`src/rtl/fcmp_pipe.sv`:
```
// fcmp_pipe: two-stage pipelined FP32 compare unit (FEQ / FLT / FLE).
//
// Sits between FPU issue and the integer writeback arbiter. It produces
// {31'b0, flag} tagged with the destination register. Both sides use
// valid/ready handshakes, and a branch-redirect flush kills all in-flight ops.
//
// Ports
//   clk        clock, all state updates on the rising edge
//   rstn       asynchronous active-low reset
//   flush      kill every in-flight op; takes effect on the next edge
//   in_valid   upstream op valid
//   in_ready   unit can accept an op this cycle
//   in_op      00=FEQ, 01=FLT, 10=FLE, 11=reserved (result 0)
//   in_x1      FP32 operand 1
//   in_x2      FP32 operand 2
//   in_tag     destination-register tag
//   out_valid  result valid
//   out_ready  downstream accepts the result
//   out_y      {31'b0, flag}
//   out_tag    tag of the result
//   busy       some stage holds a valid op
module fcmp_pipe #(
  parameter int TAG_W = 5
) (
  input  logic             clk,
  input  logic             rstn,
  input  logic             flush,
  input  logic             in_valid,
  output logic             in_ready,
  input  logic [1:0]       in_op,
  input  logic [31:0]      in_x1,
  input  logic [31:0]      in_x2,
  input  logic [TAG_W-1:0] in_tag,
  output logic             out_valid,
  input  logic             out_ready,
  output logic [31:0]      out_y,
  output logic [TAG_W-1:0] out_tag,
  output logic             busy
);

  localparam int DATA_W = 32;

  // Denormals, including both signed zeros, collapse to +0.
  // As a result, -0 == +0 and tiny values compare as zero.
  function automatic logic [DATA_W-1:0] ftz(input logic [DATA_W-1:0] x);
    return (x[30:23] == 8'h00) ? '0 : x;
  endfunction

  // Sign-magnitude ordering. With opposite signs, the negative operand is
  // the smaller one. With the same sign, magnitude order is inverted for
  // negatives. Equal patterns are never less-than.
  function automatic logic sel_flag(input logic [1:0] op,
                                    input logic       sgn_diff,
                                    input logic       a_sgn,
                                    input logic       mag_lt,
                                    input logic       eq);
    logic lt;
    lt = sgn_diff ? a_sgn : (eq ? 1'b0 : (a_sgn ^ mag_lt));
    case (op)
      2'b00:   return eq;
      2'b01:   return lt;
      2'b10:   return lt | eq;
      default: return 1'b0;
    endcase
  endfunction

  logic              vld_p1, vld_p2;
  logic              sgn_diff_p1, a_sgn_p1, mag_lt_p1, eq_p1;
  logic [1:0]        op_p1;
  logic [TAG_W-1:0]  tag_p1, tag_p2;
  logic              flag_p2;
  logic [DATA_W-1:0] a_p0, b_p0;
  logic              in_fire, s2_adv;

  assign s2_adv   = vld_p1 & (~vld_p2 | out_ready);
  assign in_ready = rstn & ~flush & (~vld_p1 | s2_adv);
  assign in_fire  = in_valid & in_ready;

  assign a_p0 = ftz(in_x1);
  assign b_p0 = ftz(in_x2);

  // Control: flush dominates accept and advance.
  always_ff @(posedge clk or negedge rstn) begin
    if (!rstn) begin
      vld_p1 <= 1'b0;
      vld_p2 <= 1'b0;
    end else if (flush) begin
      vld_p1 <= 1'b0;
      vld_p2 <= 1'b0;
    end else begin
      if (in_fire)      vld_p1 <= 1'b1;
      else if (s2_adv)  vld_p1 <= 1'b0;
      if (s2_adv)         vld_p2 <= 1'b1;
      else if (out_ready) vld_p2 <= 1'b0;
    end
  end

  // ---- stage 0 -> 1: flush-to-zero operands, register compare flags ----
  always_ff @(posedge clk or negedge rstn) begin
    if (!rstn) begin
      sgn_diff_p1 <= 1'b0;
      a_sgn_p1    <= 1'b0;
      mag_lt_p1   <= 1'b0;
      eq_p1       <= 1'b0;
      op_p1       <= 2'b00;
      tag_p1      <= '0;
    end else if (in_fire) begin
      sgn_diff_p1 <= a_p0[31] ^ b_p0[31];
      a_sgn_p1    <= a_p0[31];
      mag_lt_p1   <= a_p0[30:0] < b_p0[30:0];
      eq_p1       <= a_p0 == b_p0;
      op_p1       <= in_op;
      tag_p1      <= in_tag;
    end
  end

  // ---- stage 1 -> 2: select the flag for the requested op ----
  always_ff @(posedge clk or negedge rstn) begin
    if (!rstn) begin
      flag_p2 <= 1'b0;
      tag_p2  <= '0;
    end else if (s2_adv) begin
      flag_p2 <= sel_flag(op_p1, sgn_diff_p1, a_sgn_p1, mag_lt_p1, eq_p1);
      tag_p2  <= tag_p1;
    end
  end

  assign out_valid = vld_p2;
  assign out_y     = {31'b0, flag_p2};
  assign out_tag   = tag_p2;
  assign busy      = vld_p1 | vld_p2;

endmodule

```
`config.mk`:
```
export PLATFORM = asap7
export DESIGN_NAME = fcmp_pipe
export DESIGN_NICKNAME = d
export VERILOG_FILES = /design/src/rtl/fcmp_pipe.sv
export SDC_FILE = /design/constraint.sdc
export NUM_CORES = 1
export LEC_CHECK = 0
export ABC_CLOCK_PERIOD_IN_PS = 620
export BUFFER_PORTS_ARGS = -buffer_cell BUFx2_ASAP7_75t_R
export CORE_UTILIZATION = 35
export CORNER = BC
export DETAILED_ROUTE_END_ITERATION = 16
export PLACE_DENSITY_LB_ADDON = 0.12
export SLEW_MARGIN = 20
export SYNTH_ARGS = -nofsm -noshare
export SYNTH_HDL_FRONTEND = slang
export SYNTH_SLANG_ARGS = --single-unit
```
`constraint.sdc`:
```
# times in ps, capacitances in fF
create_clock -name clk -period 620 [get_ports clk]
set_input_delay 124 -clock clk [delete_from_list [all_inputs] [get_ports clk]]
set_output_delay 124 -clock clk [all_outputs]
set_load 10 [all_outputs]
```
; Yosys cells after proc, flatten, opt, wreduce, memory -nomap -nowiden
; Cells that the tools add are included.
[classes]
n_reduce_logical = 5
n_lt_le_gt_ge = 1
eq_ne = 3
n_bitwise = 13
mux = 11
[ops]
columns = cell, n
row1 = two-way mux 32 bit, 2
row2 = == test 32 bit, 1
row3 = less-than comparator 31 bit, 1
row4 = logical NOT 8 bit, 2
row5 = two-way mux 1 bit, 8
row6 = nonzero test 3 bit, 2
row7 = bitwise AND 1 bit, 4
row8 = bitwise OR 1 bit, 4
row9 = inverter 1 bit, 3
row10 = case mux 1 bit (3 select lines), 1
row11 = == test 2 x 1 -> 1 bit (second input constant), 1
row12 = == test 2 bit (second input constant), 1
row13 = logical NOT 2 bit, 1
row14 = bitwise XOR 1 bit, 2
[totals]
reg_bits = 19
output_inout_bits = 40
input_bits = 76
word_cells = 43

; Longest topological paths before layout
; Gate-level depths: netlist (run 1).
[depth]
depth_word = 8
depth_mapped = 10
mapped_depth_nobuf = 7

; Worst setup path before layout (run 1)
; No wires, ideal clock.
[synth_timing]
kind = input-to-reg
from = input in_x2[27]
to = register eq_p1
path_buffers = 2
required_ps = 604.4
cell_stages = 9
setup_ps = 15.6
setup_slack_ps = 290.6
arrival_ps = 313.9
cell_sequence = OR4x1 -> BUFx3 -> BUFx2 -> OAI21x1 -> OAI22x1 -> AO21x1 -> OR3x1 -> OR5x1 -> OAI22x1
[synth_via]
elab_chain_cells = 3
[synth_rtl]
columns = item, line_no
row1 = start: declaration, 32  ; input logic [31:0] in_x2,
row2 = logical NOT 8 bit, 46  ; return (x[30:23] == 8'h00) ? '0 : x;
row3 = two-way mux 32 bit *, 46
row4 = == test 32 bit *, 111  ; eq_p1 <= a_p0 == b_p0;
row5 = end signal: assignment, 111
row6 = end: declaration, 68  ; logic sgn_diff_p1, a_sgn_p1, mag_lt_p1, eq_p1;
; Mark *: on every way between the ends. The rest lies on a longest branch, timed or not.
; A chain may end at the register's enable or synchronous reset.

; Worst setup path in the final report (run 1)
[layout_timing]
from = input in_x2[29]
to = register eq_p1
; Same word-level chain as after synthesis.

==> results of run 1 <==
critical path, cell delays in order:
cell     delay (ps)
BUFx2            15
OR4x1            80
OR2x2            50
AO32x1           29
OR4x1            25
OR4x1            33
OR2x2            20
OAI22x1          10
layer usage:
layer  part of all wire [%]  up-vias  GRT usage (%)
M1                        -     1165              -
M2                       37     1508           14.6
M3                       43      190           12.8
M4                      9.7       72           2.50
M5                       10        0           3.42
M6                        0        0              0
M7                        0        -              0
registers in the layout (all words and copies together), names as in the netlist:
| name | cells |
|---|---|
| out_valid | 1 |
| a_sgn_p1 | 1 |
| mag_lt_p1 | 1 |
| vld_p1 | 1 |
| tag_p1 | 5 |
| op_p1 | 2 |
| eq_p1 | 1 |
| out_tag | 5 |
| sgn_diff_p1 | 1 |
| flag_p2 | 1 |
power groups by stage:
| stage | Clock (uW) | Sequential (uW) | Combinational, uW |
|---|---|---|---|
| CTS | 32.7 | 55.4 | 104 |
| global placement | 0 | 56.6 | 103 |
| global route | 34.4 | 56.0 | 107 |
| finish | 32.4 | 55.4 | 103 |
| floorplan | 0 | 56.1 | 84.8 |
| detailed placement | 0 | 56.7 | 103 |
cells in the final DEF, fill, tap and decap left out, types with 2 or more instances in the layout:
master | synthesis | final
OR4x1 | 9 | 9
AO21x1 | 27 | 27
DFFASRHQNx1 | 19 | 19
AO32x1 | 11 | 11
OA21x2 | 26 | 26
TIEHIx1 | 1 | 19
TIELOx1 | 1 | 31
AO22x1 | 5 | 5
BUFx2 | 39 | 87
MAJx2 | 3 | 3
AND3x1 | 4 | 4
OAI22x1 | 9 | 9
XNOR2x2 | 10 | 10
AO211x2 | 2 | 2
OR3x1 | 2 | 2
OR5x1 | 2 | 2
OA211x2 | 4 | 4
AOI22x1 | 4 | 4
INVx1 | 31 | 31
AND2x2 | 11 | 11
AND4x1 | 2 | 2
NOR2x1 | 11 | 11
OR2x2 | 6 | 6
AOI21x1 | 7 | 7
XOR2x2 | 3 | 3
OAI21x1 | 20 | 20
NAND2x1 | 23 | 23
area by class of cell:
type	count	area share, %
Multi-Input combinational cell	205	53.5
Sequential cell	19	17.2
Timing Repair Buffer	84	14.6
Tie cell	50	5.23
Tap cell	72	5.02
Inverter	31	3.24
Clock buffer	4	1.08
through the flow:
step | setup slack, ps | power, uW
final | 249 | 191
after global routing | 245 | 198
after CTS | 252 | 192
after detailed placement | 216 | 160
after global placement | 217 | 160
after floorplan | 291 | 141
path summary, 6_finish.rpt:
path	startpoint	end	slack [ps]	cells after the start
setup / recovery	in_x2[29]	eq_p1$_DFFE_PN0P_	249	8
hold / removal	flag_p2$_DFFE_PN0P_	flag_p2$_DFFE_PN0P_	40	1
setup reg to reg	vld_p1$_DFFE_PN0P_	mag_lt_p1$_DFFE_PN0P_	376	7
hold reg to reg	flag_p2$_DFFE_PN0P_	flag_p2$_DFFE_PN0P_	40	1
max in group asynchronous	rstn	flag_p2$_DFFE_PN0P_	509	1
min in group asynchronous	rstn	op_p1[0]$_DFFE_PN0P_	93	1
cell families (layout without fill, tap and decap cells):
| family | after synthesis | count (layout) |
|---|---|---|
| other | 2 | 50 |
| adders and majority gates | 3 | 3 |
| xor gates and xnor gates | 13 | 13 |
| and+or+nand+nor | 71 | 71 |
| AOI/OAI and AO/OA | 118 | 118 |
| buffers and inverters | 77 | 119 |
| DFF | 19 | 19 |
==> results by group, run 1 <==
CTS
  – Worst-path clk slew: between 20 and 25 ps
  – Sink Count: 19
  – Total CTS buffers: 3
  – H-tree Lvls: 1
  – TritonCTS clock tree: done
  – Clock buffer depth: 2
  – Hold_buf cts: 0
  – Root buffer cell: BUFx2
  – Setup bufs post-CTS: 0
  – Worst-skew pair later-pin latency: about 34 ps
  – Post-CTS sizing: 0

GRT
  – Number of global-route vias before repair: just under 3000
  – Total GRT Usage: 6.76%
  – First-pass GRT wire length: 1.27 mm
  – Largest net degree at the start of global routing: 21
  – Overflow after GRT: 0

Synthesis
  – Simple-gate share of the synthesized area: approximately a fifth
  – Post-synthesis cell area: between 30 and 40 um2
  – Adder-cell share of the synthesized area: about 1.1%
  – Mapped Avg Cell Area: about 0.11 um2
  – Yosys cell types: 34
  – Most used DFF post-synth: DFFASRHQNx1
  – Main combinational cell family by area after synthesis: compound AO/OA/AOI/OAI gates
  – Top cell type's share of synthesized area: about a fifth
  – Ys Warns: 1
  – Gate Count Post-Synth: 303
  – Compound-Gate Fraction of Synth Area: 38.8%
  – Top post-synthesis cells by count: BUFx2 (39), INVx1 (31), AO21x1 (27)
  – Register bit total from synthesis: 19
  – Xor/xnor share of the synthesized area: under 10%
  – Biggest area consumer among synthesized cells: DFFASRHQNx1
  – Async SR Flop Fraction: 100%
  – Most common cell in the synthesized netlist: BUFx2
  – Sequential area share after synthesis: 20.8%
  – Largest cells by area after synthesis: DFFASRHQNx1 (21%), BUFx2 (8.2%), OA21x2 (7.7%)

Die
  – Row cnt: 36
  – Initial Util: between 30% and 40%
  – Core area: 96.1 um2
  – Die area: 143 um2
  – Die X: about 12 um
  – # IOs: 116
  – Die span in y: around 12 um

Setup path
  – CP Max Fanout: 19
  – Worst setup EP type: flip-flop
  – Crit Path Class: in2reg
  – Type of origin of the critical path: primary input
  – Worst path required time: between 600 and 700 ps
  – CP arrival: ~390 ps

Layout
  – Finished Cell Area: 41.8 um2
  – Multi-input gate area: ~22 um2
  – Fillers: between 500 and 600
  – Post-route non-filler standard cell count: around 470
  – Final core utilization: between 40% and 50%
  – Reg area: ~7.2 um2
  – Ratio of cells with drive above 1 in the final layout: 39.2%
  – ANT cells: 0
  – Area growth from synthesis to layout: 20.9%
  – Nets: 470

Power and ir drop
  – Switch share: roughly 43%
  – Leakage: about 0.021 uW
  – Sequential share of power: slightly below 30%
  – Clock power frac: between 15 and 20%
  – Part of the power in combinational logic: 54.1%
  – VDD IR max: 2.22 mV
  – Psw: about 82 uW
  – Power Internal: between 100 and 150 uW
  – PwrDens: roughly 4600 nW/um2

Place
  – DP Cell Count: around 460
  – IO buf count: 84
  – Area post-placement: 41.3 um2
  – GPL Wtd Cong: about 0.52
  – DP Wirelength: between 600 and 700 um

Route
  – WL M3: about 350 um
  – Via-per-instance ratio: around 6.3
  – DRT antenna net count: 0
  – WL M4: about 77 um
  – Drt wl/cell: between 1.5 and 2 um
  – Vias: roughly 2900
  – Wl on M2: slightly below 300 um
  – Detailed-route DRC error count: 0
  – Total length of routed wires: about 800 um
  – Drt first pass iters: 3
  – Initial DRC Count: 80

Timing
  – Worst Tran Pin Value: approximately 150 ps
  – Clk_skew: around 3.3 ps
  – Hold slack: 40.1 ps
  – Final Critical Period: 371 ps
  – Final Hold Vio Count: 0
  – F_max: approximately 2700 MHz
  – Setup Total Neg Slack: 0 ps
  – Final worst path period share: between 50% and 60%
  – RSZ-0062 raised after global routing: false
  – Slew Viols, Final: 0
  – Final setup vio count: 0
  – Relative slew slack: 52.6%

Job
  – Max-cap violations: 0

Worst hold path
  – Hold/Removal Path Class: reg2reg

Run status
  – Status: finished clean
Power figures use the tool's default switching activity.
==> run 2: changes to the inputs <==
Settings changed: ABC_CLOCK_PERIOD_IN_PS 620 to 340.
Clock period 620 ps to 340 ps, I/O delays scaled along.
==> results by group, run 2 (synthesized netlist as in run 1, its figures left out) <==
Run status
  – Status: finished clean

Setup path
  – CP Max Fanout: 10
  – R2r startpoint: vld_p1$_DFFE_PN0P_
  – R2R Setup Slk: 129 ps
  – Crit Path Class: in2reg
  – Top delay family on crit path: simple AND/OR/NAND/NOR gates
  – Worst-path cell chain: BUFx2 -> OR4x1 -> OR2x2 -> BUFx3 -> AO32x1 -> AND3x1 -> NAND3x1 -> AO211x2 -> AO32x1
  – CP arrival: roughly 290 ps
  – CP max stage cell: OR4x1
  – Worst path depth: 9
  – CP most frequent cell: AO32x1
  – FF-to-FF path depth: 7
  – Slowest stage delay, CP: between 40 and 50 ps
  – Worst path required time: about 360 ps
  – Worst setup EP type: flip-flop
  – Worst Path Buf+Inv: 2
  – Type of origin of the critical path: primary input
  – Reg-to-reg endpoint: mag_lt_p1$_DFFE_PN0P_

Timing
  – F_max: ~3800 MHz
  – Final Hold Vio Count: 0
  – Slew Viols, Final: 0
  – Final Critical Period: approximately 260 ps
  – Clk_skew: around 2.4 ps
  – Final worst path period share: between 70 and 80%
  – Relative slew slack: 79.1%
  – RSZ-0062 raised after global routing: false
  – Worst Tran Pin Value: 66.8 ps
  – Setup Total Neg Slack: 0 ps
  – Final setup vio count: 0

Die
  – Die span in y: between 10 and 15 um
  – # IOs: roughly 120
  – Core area: just under 100 um2
  – Die area: between 100 and 150 um2
  – Die X: approximately 12 um
  – Row cnt: 36
  – Initial Util: 36.0%

Layout
  – ANT cells: 0
  – Multi-input gate area: between 20 and 25 um2
  – Most common cell after layout, fill and taps aside: BUFx2
  – Fillers: around 560
  – Most frequent cells in the layout: BUFx2 (88), INVx1 (31), TIELOx1 (31), AO21x1 (27), OA21x2 (26)
  – Final core utilization: about 44%
  – Area growth from synthesis to layout: 22.0%
  – Ratio of cells with drive above 1 in the final layout: about 40%
  – Reg area: roughly 7.2 um2
  – Nets: ~480

Worst hold path
  – Hold/Removal Path Class: in2async

CTS
  – Total CTS buffers: 3
  – Worst-path clk slew: ~24 ps
  – Hold_buf cts: 0
  – Worst-skew pair later-pin latency: 33 ps
  – TritonCTS clock tree: done
  – H-tree Lvls: 1
  – Sink Count: 19
  – Post-CTS sizing: 0
  – Root buffer cell: BUFx2
  – Clock buffer depth: 2
  – Setup bufs post-CTS: 0

Route
  – Detailed-route DRC error count: 0
  – Via-per-instance ratio: roughly 6.3
  – Vias: about 3000
  – Total length of routed wires: around 800 um
  – DRT antenna net count: 0
  – Initial DRC Count: between 40 and 50
  – Drt first pass iters: 4
  – Drt wl/cell: 1.66 um

Power and ir drop
  – PwrDens: slightly below 8000 nW/um2
  – VDD IR max: a little under 4 mV
  – Leakage: ~0.021 uW

Place
  – GPL Wtd Cong: approximately 0.53
  – DP Wirelength: between 600 and 700 um
  – IO buf count: 84

GRT
  – Number of global-route vias before repair: 2916
  – Largest net degree at the start of global routing: 21
  – Overflow after GRT: 0
  – Total GRT Usage: approximately 6.7%
  – First-pass GRT wire length: about 1.3 mm

Job
  – Max-cap violations: 0
[run 2: cell types whose count changed in the layout (fill, tap and decap cells not counted)]
cell    delta
BUFx3      +6
BUFx2      +1
BUFx12     -1
[run 2: worst max-delay path by stage]
stage	to	slack (ps)	start
after floorplan	eq_p1$_DFFE_PN0P_	67	in_x2[27]
after global placement	mag_lt_p1$_DFFE_PN0P_	46	in_x1[30]
after detailed placement	mag_lt_p1$_DFFE_PN0P_	41	in_x1[29]
after CTS	mag_lt_p1$_DFFE_PN0P_	78	in_x1[29]
after global routing	mag_lt_p1$_DFFE_PN0P_	71	in_x1[29]
final	mag_lt_p1$_DFFE_PN0P_	75	in_x1[29]
[run 2: layout make-up]
class                   count  share of cell area (%)
clock buffers               4                   0.692
flip-flops and latches     19                    17.1
repair buffers             90                    15.8
multi-input cells         205                    53.1
tie cells                  50                    5.19
inverters                  31                    3.22
well taps                  72                    4.98
[run 2: report_power, final]
part | total, uW | switching, uW | internal (uW)
combinational | 189 | 113 | 75.9
sequential | 101 | 9.79 | 91.0
clock | 41.2 | 25.4 | 15.8
total | 331 | 148 | 183
[run 2: worst register-to-register path, delay by kind of cell, from the launching register on]
kind / cells / stage delay [ps]
AOI/OAI and AO/OA: 3 / 65
and+or+nand+nor: 4 / 88
DFF: 1 / 57
[run 2: metrics by stage]
stage / power [uW] / hold slack (ps) / instance area [um2] / std cells / worst slack (ps)
3_3_place_gp: 292 / 39.2 / 41.9 / 467 / 45.8
3_5_place_dp: 292 / 39.5 / 41.9 / 467 / 41.4
5_1_grt: 343 / 38.9 / 42.2 / 471 / 71.4
6_report: 331 / 37.8 / 42.2 / 471 / 75.4
4_1_cts: 333 / 39.4 / 42.2 / 471 / 77.5
2_1_floorplan: 257 / 38.0 / 36.7 / 351 / 66.6
[run 2: per-layer routing]
layer	track usage (%)	wire length, um	vias to the layer above
M3	12.3	334	197
M5	3.31	74	0
M4	2.50	84	73
M7	0	0	-
M1	-	-	1177
M6	0	0	0
M2	14.7	291	1539
